`src/rtl/lsu_bram_ctrl.sv`:
```
// Load/store unit front-end for a single-port 32-bit block RAM.
// Accepts one CPU request at a time, performs the RAM access and returns an aligned, extended response.
module lsu_bram_ctrl #(
    parameter int RAM_ADDR_WIDTH = 13,
    parameter int RAM_BUS_WIDTH  = 32
) (
    input  logic                      clk,
    input  logic                      rst_n,
    input  logic                      req_valid,
    output logic                      req_ready,
    input  logic                      req_write,
    input  logic [1:0]                req_size,
    input  logic                      req_unsigned,
    input  logic [31:0]               req_addr,
    input  logic [31:0]               req_wdata,
    output logic                      resp_valid,
    input  logic                      resp_ready,
    output logic [31:0]               resp_rdata,
    output logic                      resp_err,
    output logic [RAM_ADDR_WIDTH-1:0] ram_addr,
    output logic [3:0]                ram_we,
    output logic [RAM_BUS_WIDTH-1:0]  ram_wdata,
    input  logic [RAM_BUS_WIDTH-1:0]  ram_rdata
);

    typedef enum logic [1:0] {
        ST_IDLE   = 2'd0,
        ST_ACCESS = 2'd1,
        ST_WAIT   = 2'd2,
        ST_RESP   = 2'd3
    } state_t;

    state_t                    state_r;
    logic                      req_ready_r;
    logic                      resp_valid_r;
    logic                      resp_err_r;
    logic [31:0]               resp_rdata_r;
    logic [RAM_ADDR_WIDTH-1:0] ram_addr_r;
    logic [3:0]                ram_we_r;
    logic [RAM_BUS_WIDTH-1:0]  ram_wdata_r;
    logic                      write_r;
    logic [1:0]                size_r;
    logic [1:0]                lane_r;
    logic                      uns_r;

    logic                      acc_err_s;
    logic [3:0]                acc_we_s;
    logic [RAM_BUS_WIDTH-1:0]  acc_wdata_s;

    function automatic logic req_illegal(input logic [1:0] size, input logic [31:0] addr);
        logic res;
        case (size)
            2'b00:   res = 1'b0;
            2'b01:   res = addr[0];
            2'b10:   res = (addr[1:0] != 2'b00);
            default: res = 1'b1;
        endcase
        return res | ((addr >> (RAM_ADDR_WIDTH + 2)) != 32'd0);
    endfunction

    function automatic logic [3:0] store_we(input logic [1:0] size, input logic [1:0] lane);
        logic [3:0] res;
        case (size)
            2'b00:   res = 4'b0001 << lane;
            2'b01:   res = lane[1] ? 4'b1100 : 4'b0011;
            2'b10:   res = 4'b1111;
            default: res = 4'b0000;
        endcase
        return res;
    endfunction

    function automatic logic [31:0] store_data(input logic [1:0] size, input logic [31:0] wdata);
        logic [31:0] res;
        case (size)
            2'b00:   res = {4{wdata[7:0]}};
            2'b01:   res = {2{wdata[15:0]}};
            default: res = wdata;
        endcase
        return res;
    endfunction

    function automatic logic [31:0] load_extend(input logic [31:0] word, input logic [1:0] size,
                                                input logic [1:0] lane, input logic uns);
        logic [31:0] byte_s;
        logic [31:0] half_s;
        logic [31:0] res;
        byte_s = word >> {lane, 3'b000};
        half_s = word >> {lane[1], 4'b0000};
        case (size)
            2'b00:   res = uns ? {24'd0, byte_s[7:0]} : {{24{byte_s[7]}}, byte_s[7:0]};
            2'b01:   res = uns ? {16'd0, half_s[15:0]} : {{16{half_s[15]}}, half_s[15:0]};
            default: res = word;
        endcase
        return res;
    endfunction

    // Decode the incoming request: legality, byte enables and lane-replicated data
    always_comb begin
        acc_err_s   = req_illegal(req_size, req_addr);
        acc_we_s    = store_we(req_size, req_addr[1:0]);
        acc_wdata_s = store_data(req_size, req_wdata);
    end

    // Request/response FSM with all outputs registered
    always_ff @(posedge clk or negedge rst_n) begin
        if (!rst_n) begin
            state_r      <= ST_IDLE;
            req_ready_r  <= 1'b1;
            resp_valid_r <= 1'b0;
            resp_err_r   <= 1'b0;
            resp_rdata_r <= 32'd0;
            ram_addr_r   <= '0;
            ram_we_r     <= 4'd0;
            ram_wdata_r  <= '0;
            write_r      <= 1'b0;
            size_r       <= 2'd0;
            lane_r       <= 2'd0;
            uns_r        <= 1'b0;
        end else begin
            case (state_r)
                ST_IDLE: begin
                    if (req_valid) begin
                        req_ready_r <= 1'b0;
                        ram_addr_r  <= req_addr[RAM_ADDR_WIDTH+1:2];
                        write_r     <= req_write;
                        size_r      <= req_size;
                        lane_r      <= req_addr[1:0];
                        uns_r       <= req_unsigned;
                        if (acc_err_s) begin
                            state_r      <= ST_RESP;
                            resp_valid_r <= 1'b1;
                            resp_err_r   <= 1'b1;
                            resp_rdata_r <= 32'd0;
                        end else begin
                            state_r <= ST_ACCESS;
                            if (req_write) begin
                                ram_we_r    <= acc_we_s;
                                ram_wdata_r <= acc_wdata_s;
                            end
                        end
                    end
                end
                ST_ACCESS: begin
                    ram_we_r <= 4'd0;
                    if (write_r) begin
                        state_r      <= ST_RESP;
                        resp_valid_r <= 1'b1;
                        resp_err_r   <= 1'b0;
                        resp_rdata_r <= 32'd0;
                    end else begin
                        state_r <= ST_WAIT;
                    end
                end
                ST_WAIT: begin
                    // RAM read data for the address driven in ACCESS is valid now
                    state_r      <= ST_RESP;
                    resp_valid_r <= 1'b1;
                    resp_err_r   <= 1'b0;
                    resp_rdata_r <= load_extend(ram_rdata, size_r, lane_r, uns_r);
                end
                ST_RESP: begin
                    if (resp_ready) begin
                        state_r      <= ST_IDLE;
                        resp_valid_r <= 1'b0;
                        req_ready_r  <= 1'b1;
                    end
                end
                default: begin
                    state_r      <= ST_IDLE;
                    req_ready_r  <= 1'b1;
                    resp_valid_r <= 1'b0;
                    ram_we_r     <= 4'd0;
                end
            endcase
        end
    end

    assign req_ready  = req_ready_r;
    assign resp_valid = resp_valid_r;
    assign resp_err   = resp_err_r;
    assign resp_rdata = resp_rdata_r;
    assign ram_addr   = ram_addr_r;
    assign ram_we     = ram_we_r;
    assign ram_wdata  = ram_wdata_r;

endmodule

```
`config.mk`:
```
export PLATFORM = asap7
export DESIGN_NAME = lsu_bram_ctrl
export DESIGN_NICKNAME = d
export VERILOG_FILES = /design/src/rtl/lsu_bram_ctrl.sv
export SDC_FILE = /design/constraint.sdc
export NUM_CORES = 1
export LEC_CHECK = 0
export BUFFER_PORTS_ARGS = -buffer_cell BUFx2_ASAP7_75t_R
export CORE_MARGIN = 2
export CORE_UTILIZATION = 50
export CORNER = BC
export CTS_CLUSTER_DIAMETER = 5
export DETAILED_ROUTE_END_ITERATION = 8
export GPL_TIMING_DRIVEN = 1
export PLACE_DENSITY = 0.79
export SLEW_MARGIN = 15
export SYNTH_ARGS = -nofsm -noshare
export SYNTH_HDL_FRONTEND = slang
export SYNTH_SLANG_ARGS = --single-unit
```
`constraint.sdc`:
```
# times in ps, capacitances in fF
create_clock -name clk -period 310 [get_ports clk]
set_input_delay 46.5 -clock clk [delete_from_list [all_inputs] [get_ports clk]]
set_output_delay 46.5 -clock clk [all_outputs]
set_load 1 [all_outputs]
```
==> metrics.txt, run 1 <==
worst path cell trace INVx1, AO21x1, AO32x1, AO221x1, AO32x2; cts hold-fix bufs 0; fmax 3.94 GHz; CP max FO 25; Setup WS post-layout 56.5 ps; CP max stage cell DFFASRHQNx1; Seq cells post-synth 92; DRT iter0 DRCs 266; area grow syn2layout 26.0%; Row Count 45; hold path depth 2; DRC 0; first-pass GRT wire length 3.06 mm; most frequent cell after synthesis INVx1; setup repair bufs after CTS 0; Mapped Area 76.9 um^2; share of the synthesized area in the top cell type 45.4%; CTS tree done; CTS Buffer Depth 2; final core utilization 64.7%; vias per cell 6.75; NumNets Final 938; post-layout min period 254 ps; CTS sink cnt 92; DR WL/cell 2.15 um; Initial Util 51.4%; M3 WL 932 um; final setup TNS 0 ps; largest net degree at the start of global routing 39; sequential fraction of the synthesis area 45.4%; share of post-route cells with drive strength above 1 39.0%; CP Class reg2reg; H-tree depth 3; WL final 2.00 mm; worst min-delay path class in2reg; WL M4 319 um; insertion delay to the later sink of the worst-skew pair 48 ps; CP peak stage delay 71 ps; number of global-route vias before repair 5818; via count 6274; top cells by count, synth 104 x INVx1, 92 x DFFASRHQNx1, 62 x AO21x1; critical path launch point type register; Worst setup EP type register; WP data required 346 ps; root buffer cell BUFx4; count of cell types in the netlist 26; VDD IR max 0.00529 V; CP arrival 289 ps; critical path's top delay family compound AO/OA/AOI/OAI gates; Overflow after GRT 0; I/O pins 188; GRT Total Usage 8.89%; post-route ant nets 0; post-DP HPWL 1.63 mm; Tcrit/Tclk final 81.8%; R2R Setup Slk 56 ps; setup violators final 0; CTS Buf Count 9; Critical Path Stages 5; Yosys warning count 1; RSZ-0062 raised after global routing no; leak pwr 51.5 nW; final hold violations 0; Cell Pwr Density 19100 nW/um^2; Fill cells 825; Clock transition at path regs 23 ps; core area 150 um^2; MaxCap Viol Count 0; Primary FF master, synth DFFASRHQNx1; Die Area 269 um^2; Post-CTS Resized 0; Die W 16.4 um; Power Total 1.85 mW; Gate Count Post-Synth 574; antenna cell count 0; reg2reg path depth 5; actual slew at the worst max-slew pin 124 ps; CP Buf/Inv Count 1; Slew headroom 61.4%; Mapped Avg Cell Area 0.134 um^2; Fin Hold WS 7.41 ps; die height 16.4 um; gpl congestion 0.577; Slew Limit Fails 0; dpl ws 50.2 ps; # port buffers 187; cell taking the most area after synthesis DFFASRHQNx1; top cells by area, synth DFFASRHQNx1 45%, AO21x1 7.1%, OA21x2 6.1%; Worst Skew 2.96 ps; First-pass DRT Iterations 4; outcome finished, final reports clean; share of flip-flops with an asynchronous set or reset 100%; M2 wire length 622 um
## worst register-to-register path: stages, from the launching register on
cell         delay [ps]
DFFASRHQNx1          71
INVx1                28
AO21x1               18
AO32x1               64
AO221x1              39
AO32x2               21
## cells by family after synthesis
family | count (synthesis) | synth area share (%)
other cells | 1 | 0.0569
flops | 92 | 45.4
simple gates | 143 | 16.5
buf+inv | 145 | 10.4
compound gates | 193 | 27.7
## per-layer routing
layer | GRT usage (%) | part of all wire, % | vias up
M7 | 0 | 0 | -
M6 | 0 | 0 | 0
M5 | 3.21 | 6.2 | 2
M4 | 4.55 | 16 | 117
M3 | 17.5 | 47 | 528
M2 | 18.3 | 31 | 3267
M1 | - | - | 2360
## area by class of cell
cell class                      count  area, um^2  area share (%)
Sequential cell                    92        34.9            36.0
Multi-Input combinational cell    336        34.0            35.1
Timing Repair Buffer              199        14.9            15.4
Inverter                          104        4.55            4.70
Tie cell                           92        4.02            4.15
Tap cell                           90        2.62            2.71
Clock buffer                       11        1.39            1.43
Clock inverter                      5       0.481           0.497
## layout by cell type (no fill, tap or decap), types with 7 or more instances in the layout
| cell type | n |
|---|---|
| BUFx2 | 187 |
| INVx1 | 104 |
| DFFASRHQNx1 | 92 |
| TIEHIx1 | 92 |
| AO21x1 | 62 |
| OA21x2 | 46 |
| AND2x2 | 45 |
| NAND2x1 | 42 |
| AO221x1 | 31 |
| NOR2x1 | 22 |
| AO32x1 | 17 |
| AND3x1 | 14 |
| OAI21x1 | 14 |
| AO32x2 | 9 |
| BUFx4 | 9 |
| BUFx3 | 8 |
| OAI22x1 | 7 |
## flip-flops by register name, indices dropped and copies added (netlist names)
register    cells
req_ready       1
size_r          2
resp_rdata     32
ram_wdata      32
ram_addr       13
ram_we          4
state_r         2
uns_r           1
resp_valid      1
lane_r          2
write_r         1
resp_err        1
## final timing paths
kind	start	to
worst max-delay path	lane_r[1]$_DFFE_PN0P_	resp_rdata[11]$_DFFE_PN0P_
worst max register to register	lane_r[1]$_DFFE_PN0P_	resp_rdata[11]$_DFFE_PN0P_
min in group asynchronous	rst_n	resp_rdata[25]$_DFFE_PN0P_
max in group asynchronous	rst_n	ram_addr[3]$_DFFE_PN0P_
worst min-delay path	req_addr[3]	ram_addr[1]$_DFFE_PN0P_
worst min register to register	resp_rdata[2]$_DFFE_PN0P_	resp_rdata[2]$_DFFE_PN0P_
## per-stage QoR
step | area (um^2) | cells
floorplan | 80.8 | 665
global placement | 95.0 | 913
detailed placement | 95.0 | 913
CTS | 96.9 | 929
global route | 96.9 | 929
finish | 96.9 | 929
## power breakdown
group	switching [mW]	total, mW	internal, mW
logic	0.476	0.919	0.443
clock network	0.163	0.288	0.125
registers	0.0831	0.642	0.558
(Power assumes the default switching activity.)
==> run 2: changes to the inputs <==
CORE_UTILIZATION = 48   (was 50)
clock period = 210 ps   (was 310 ps; I/O delays follow)
==> run 2 against run 1 <==
The run now ends with setup timing unresolved. Critical path depth increased by 1. Combinational power grew 61%. Critical endpoint is now ram_wdata[13]$_DFFE_PN0P_. Largest power group unchanged. Routed wire length grew 4.1%.
==> metrics.txt, run 2 (synthesis results as in run 1) <==
outcome complete, but fails checks (was finished, final reports clean); failing checks setup timing; Setup WS post-layout -0.701 ps (was 56.5 ps); DRT iter0 DRCs 214 (was 266); fmax 4.75 GHz (was 3.94 GHz); CTS Buf Count 9 (unchanged); number of global-route vias before repair 6189 (was 5818); CTS sink cnt 92 (unchanged); post-DP HPWL 1.68 mm (was 1.63 mm); Die W 16.7 um (was 16.4 um); WP data required 248 ps (was 346 ps); antenna cell count 0 (unchanged); CTS tree done (unchanged); final hold violations 0 (unchanged); Slew headroom 74.4% (was 61.4%); most common cell after layout, fill and taps aside BUFx2 (unchanged); vias per cell 6.70 (was 6.75); Clock transition at path regs 22 ps (was 23 ps); first-pass GRT wire length 3.22 mm (was 3.06 mm); H-tree depth 3 (unchanged); DRC 0 (unchanged); via count 6561 (was 6274); CP Class reg2reg (unchanged); gpl congestion 0.578 (was 0.577); critical path launch point type register (unchanged); leak pwr 54.9 nW (was 51.5 nW); CP max FO 26 (was 25); CTS Buffer Depth 2 (unchanged); post-route ant nets 0 (unchanged); # port buffers 187 (unchanged); Initial Util 49.2% (was 51.4%); Area after DPL 97.0 um^2 (was 95.0 um^2); worst min-delay path class in2reg (unchanged); WL final 2.08 mm (was 2.00 mm); VDD IR max 0.00835 V (was 0.00529 V); core area 156 um^2 (was 150 um^2); insertion delay to the later sink of the worst-skew pair 50 ps (was 48 ps); Worst Skew 4.12 ps (was 2.96 ps); area grow syn2layout 31.6% (was 26.0%); post-layout min period 211 ps (was 254 ps); Slew Limit Fails 0 (unchanged); final setup TNS -0.701 ps (was 0 ps); Overflow after GRT 0 (unchanged); RSZ-0062 raised after global routing yes (was no); Die Area 277 um^2 (was 269 um^2); Worst setup EP type register (unchanged); most frequent cells in the layout 215 x BUFx2, 104 x INVx1, 92 x DFFASRHQNx1, 92 x TIEHIx1, 62 x AO21x1 (was 187 x BUFx2, 104 x INVx1, 92 x DFFASRHQNx1, 92 x TIEHIx1, 62 x AO21x1); MaxCap Viol Count 0 (unchanged); Cell Pwr Density 28100 nW/um^2 (was 19100 nW/um^2); Row Count 46 (was 45); GRT Total Usage 8.95% (was 8.89%); I/O pins 188 (unchanged); share of post-route cells with drive strength above 1 42.3% (was 39.0%); setup violators final 1 (was 0); NumNets Final 986 (was 938); die height 16.7 um (was 16.4 um); actual slew at the worst max-slew pin 82.1 ps (was 124 ps); First-pass DRT Iterations 5 (was 4); Tcrit/Tclk final 100% (was 81.8%); largest net degree at the start of global routing 39 (unchanged); Fin Hold WS 3.55 ps (was 7.41 ps); root buffer cell BUFx4 (unchanged); CP arrival 249 ps (was 289 ps); final instance area 101 um^2 (was 96.9 um^2); DR WL/cell 2.12 um (was 2.15 um)
[run 2: cell count changes in the layout (fill, tap and decap cells not counted)]
cell	delta
BUFx10	+1
BUFx3	+15
BUFx12f	+1
INVx3	+1
BUFx6f	+3
INVx4	-2
INVx5	+1
BUFx2	+28
[run 2: area by class of cell]
class / instances / area, um^2
clock buffers: 11 / 1.39
clock inverters: 5 / 0.481
tie cells: 92 / 4.02
well taps: 92 / 2.68
repair buffers: 247 / 19.2
fillers: 847 / 55.1
flip-flops and latches: 92 / 34.9
inverters: 104 / 4.55
multi-input cells: 336 / 34.0
[run 2: report_power, final]
part | internal [mW] | total [mW] | leakage (nW) | switching, mW
Clock | 0.185 | 0.428 | 1.52 | 0.242
Sequential | 0.824 | 0.938 | 10.9 | 0.114
Combinational | 0.739 | 1.48 | 42.5 | 0.739
Total | 1.75 | 2.84 | 54.9 | 1.10
[run 2: repair_timing]
action / CTS / global route
endpoints found under the setup margin: 0 / 25
resized for setup: 0 / 2
setup buffers: 0 / 1
endpoints found under the hold margin: 39 / 0
hold buffers: 28 / 0
[run 2: layer usage]
layer / global-route usage (%) / vias to the layer above / routed length, um
M6: 0 / 2 / 0
M5: 3.39 / 2 / 119
M1: - / 2456 / -
M7: 0 / - / 0
M3: 17.5 / 554 / 961
M2: 17.7 / 3422 / 669
M4: 5.35 / 125 / 329
[run 2: final timing paths]
path / startpoint / end / slack, ps / cells past startpoint
max: state_r[0]$_DFFE_PN0P_ / ram_wdata[13]$_DFFE_PN0P_ / -0.7 / 6
min: req_valid / write_r$_DFFE_PN0P_ / 4 / 4
max reg2reg: state_r[0]$_DFFE_PN0P_ / ram_wdata[13]$_DFFE_PN0P_ / -0.7 / 6
min reg2reg: resp_valid$_DFFE_PN0P_ / resp_valid$_DFFE_PN0P_ / 39 / 1
max in group asynchronous: rst_n / write_r$_DFFE_PN0P_ / 152 / 5
min in group asynchronous: rst_n / req_ready$_DFFE_PN1P_ / 11 / 4
[run 2: per-stage QoR]
step                      utilization [%]  std cells  total power, mW  setup slack (ps)
after floorplan                         -        665             2.04             -1.27
after global placement               62.1        934             2.38             0.501
after detailed placement             62.1        934             2.41             -1.99
after CTS                            64.6        978             2.84             0.802
after global routing                 64.7        979             2.95             -3.06
final                                64.7        979             2.84            -0.701
[run 2: critical path, stage by stage, from the launching register on]
cell	delay [ps]
DFFASRHQNx1	48
NAND2x1	12
OR3x1	26
OR5x2	46
BUFx6f	23
NAND2x1	14
OA21x2	17
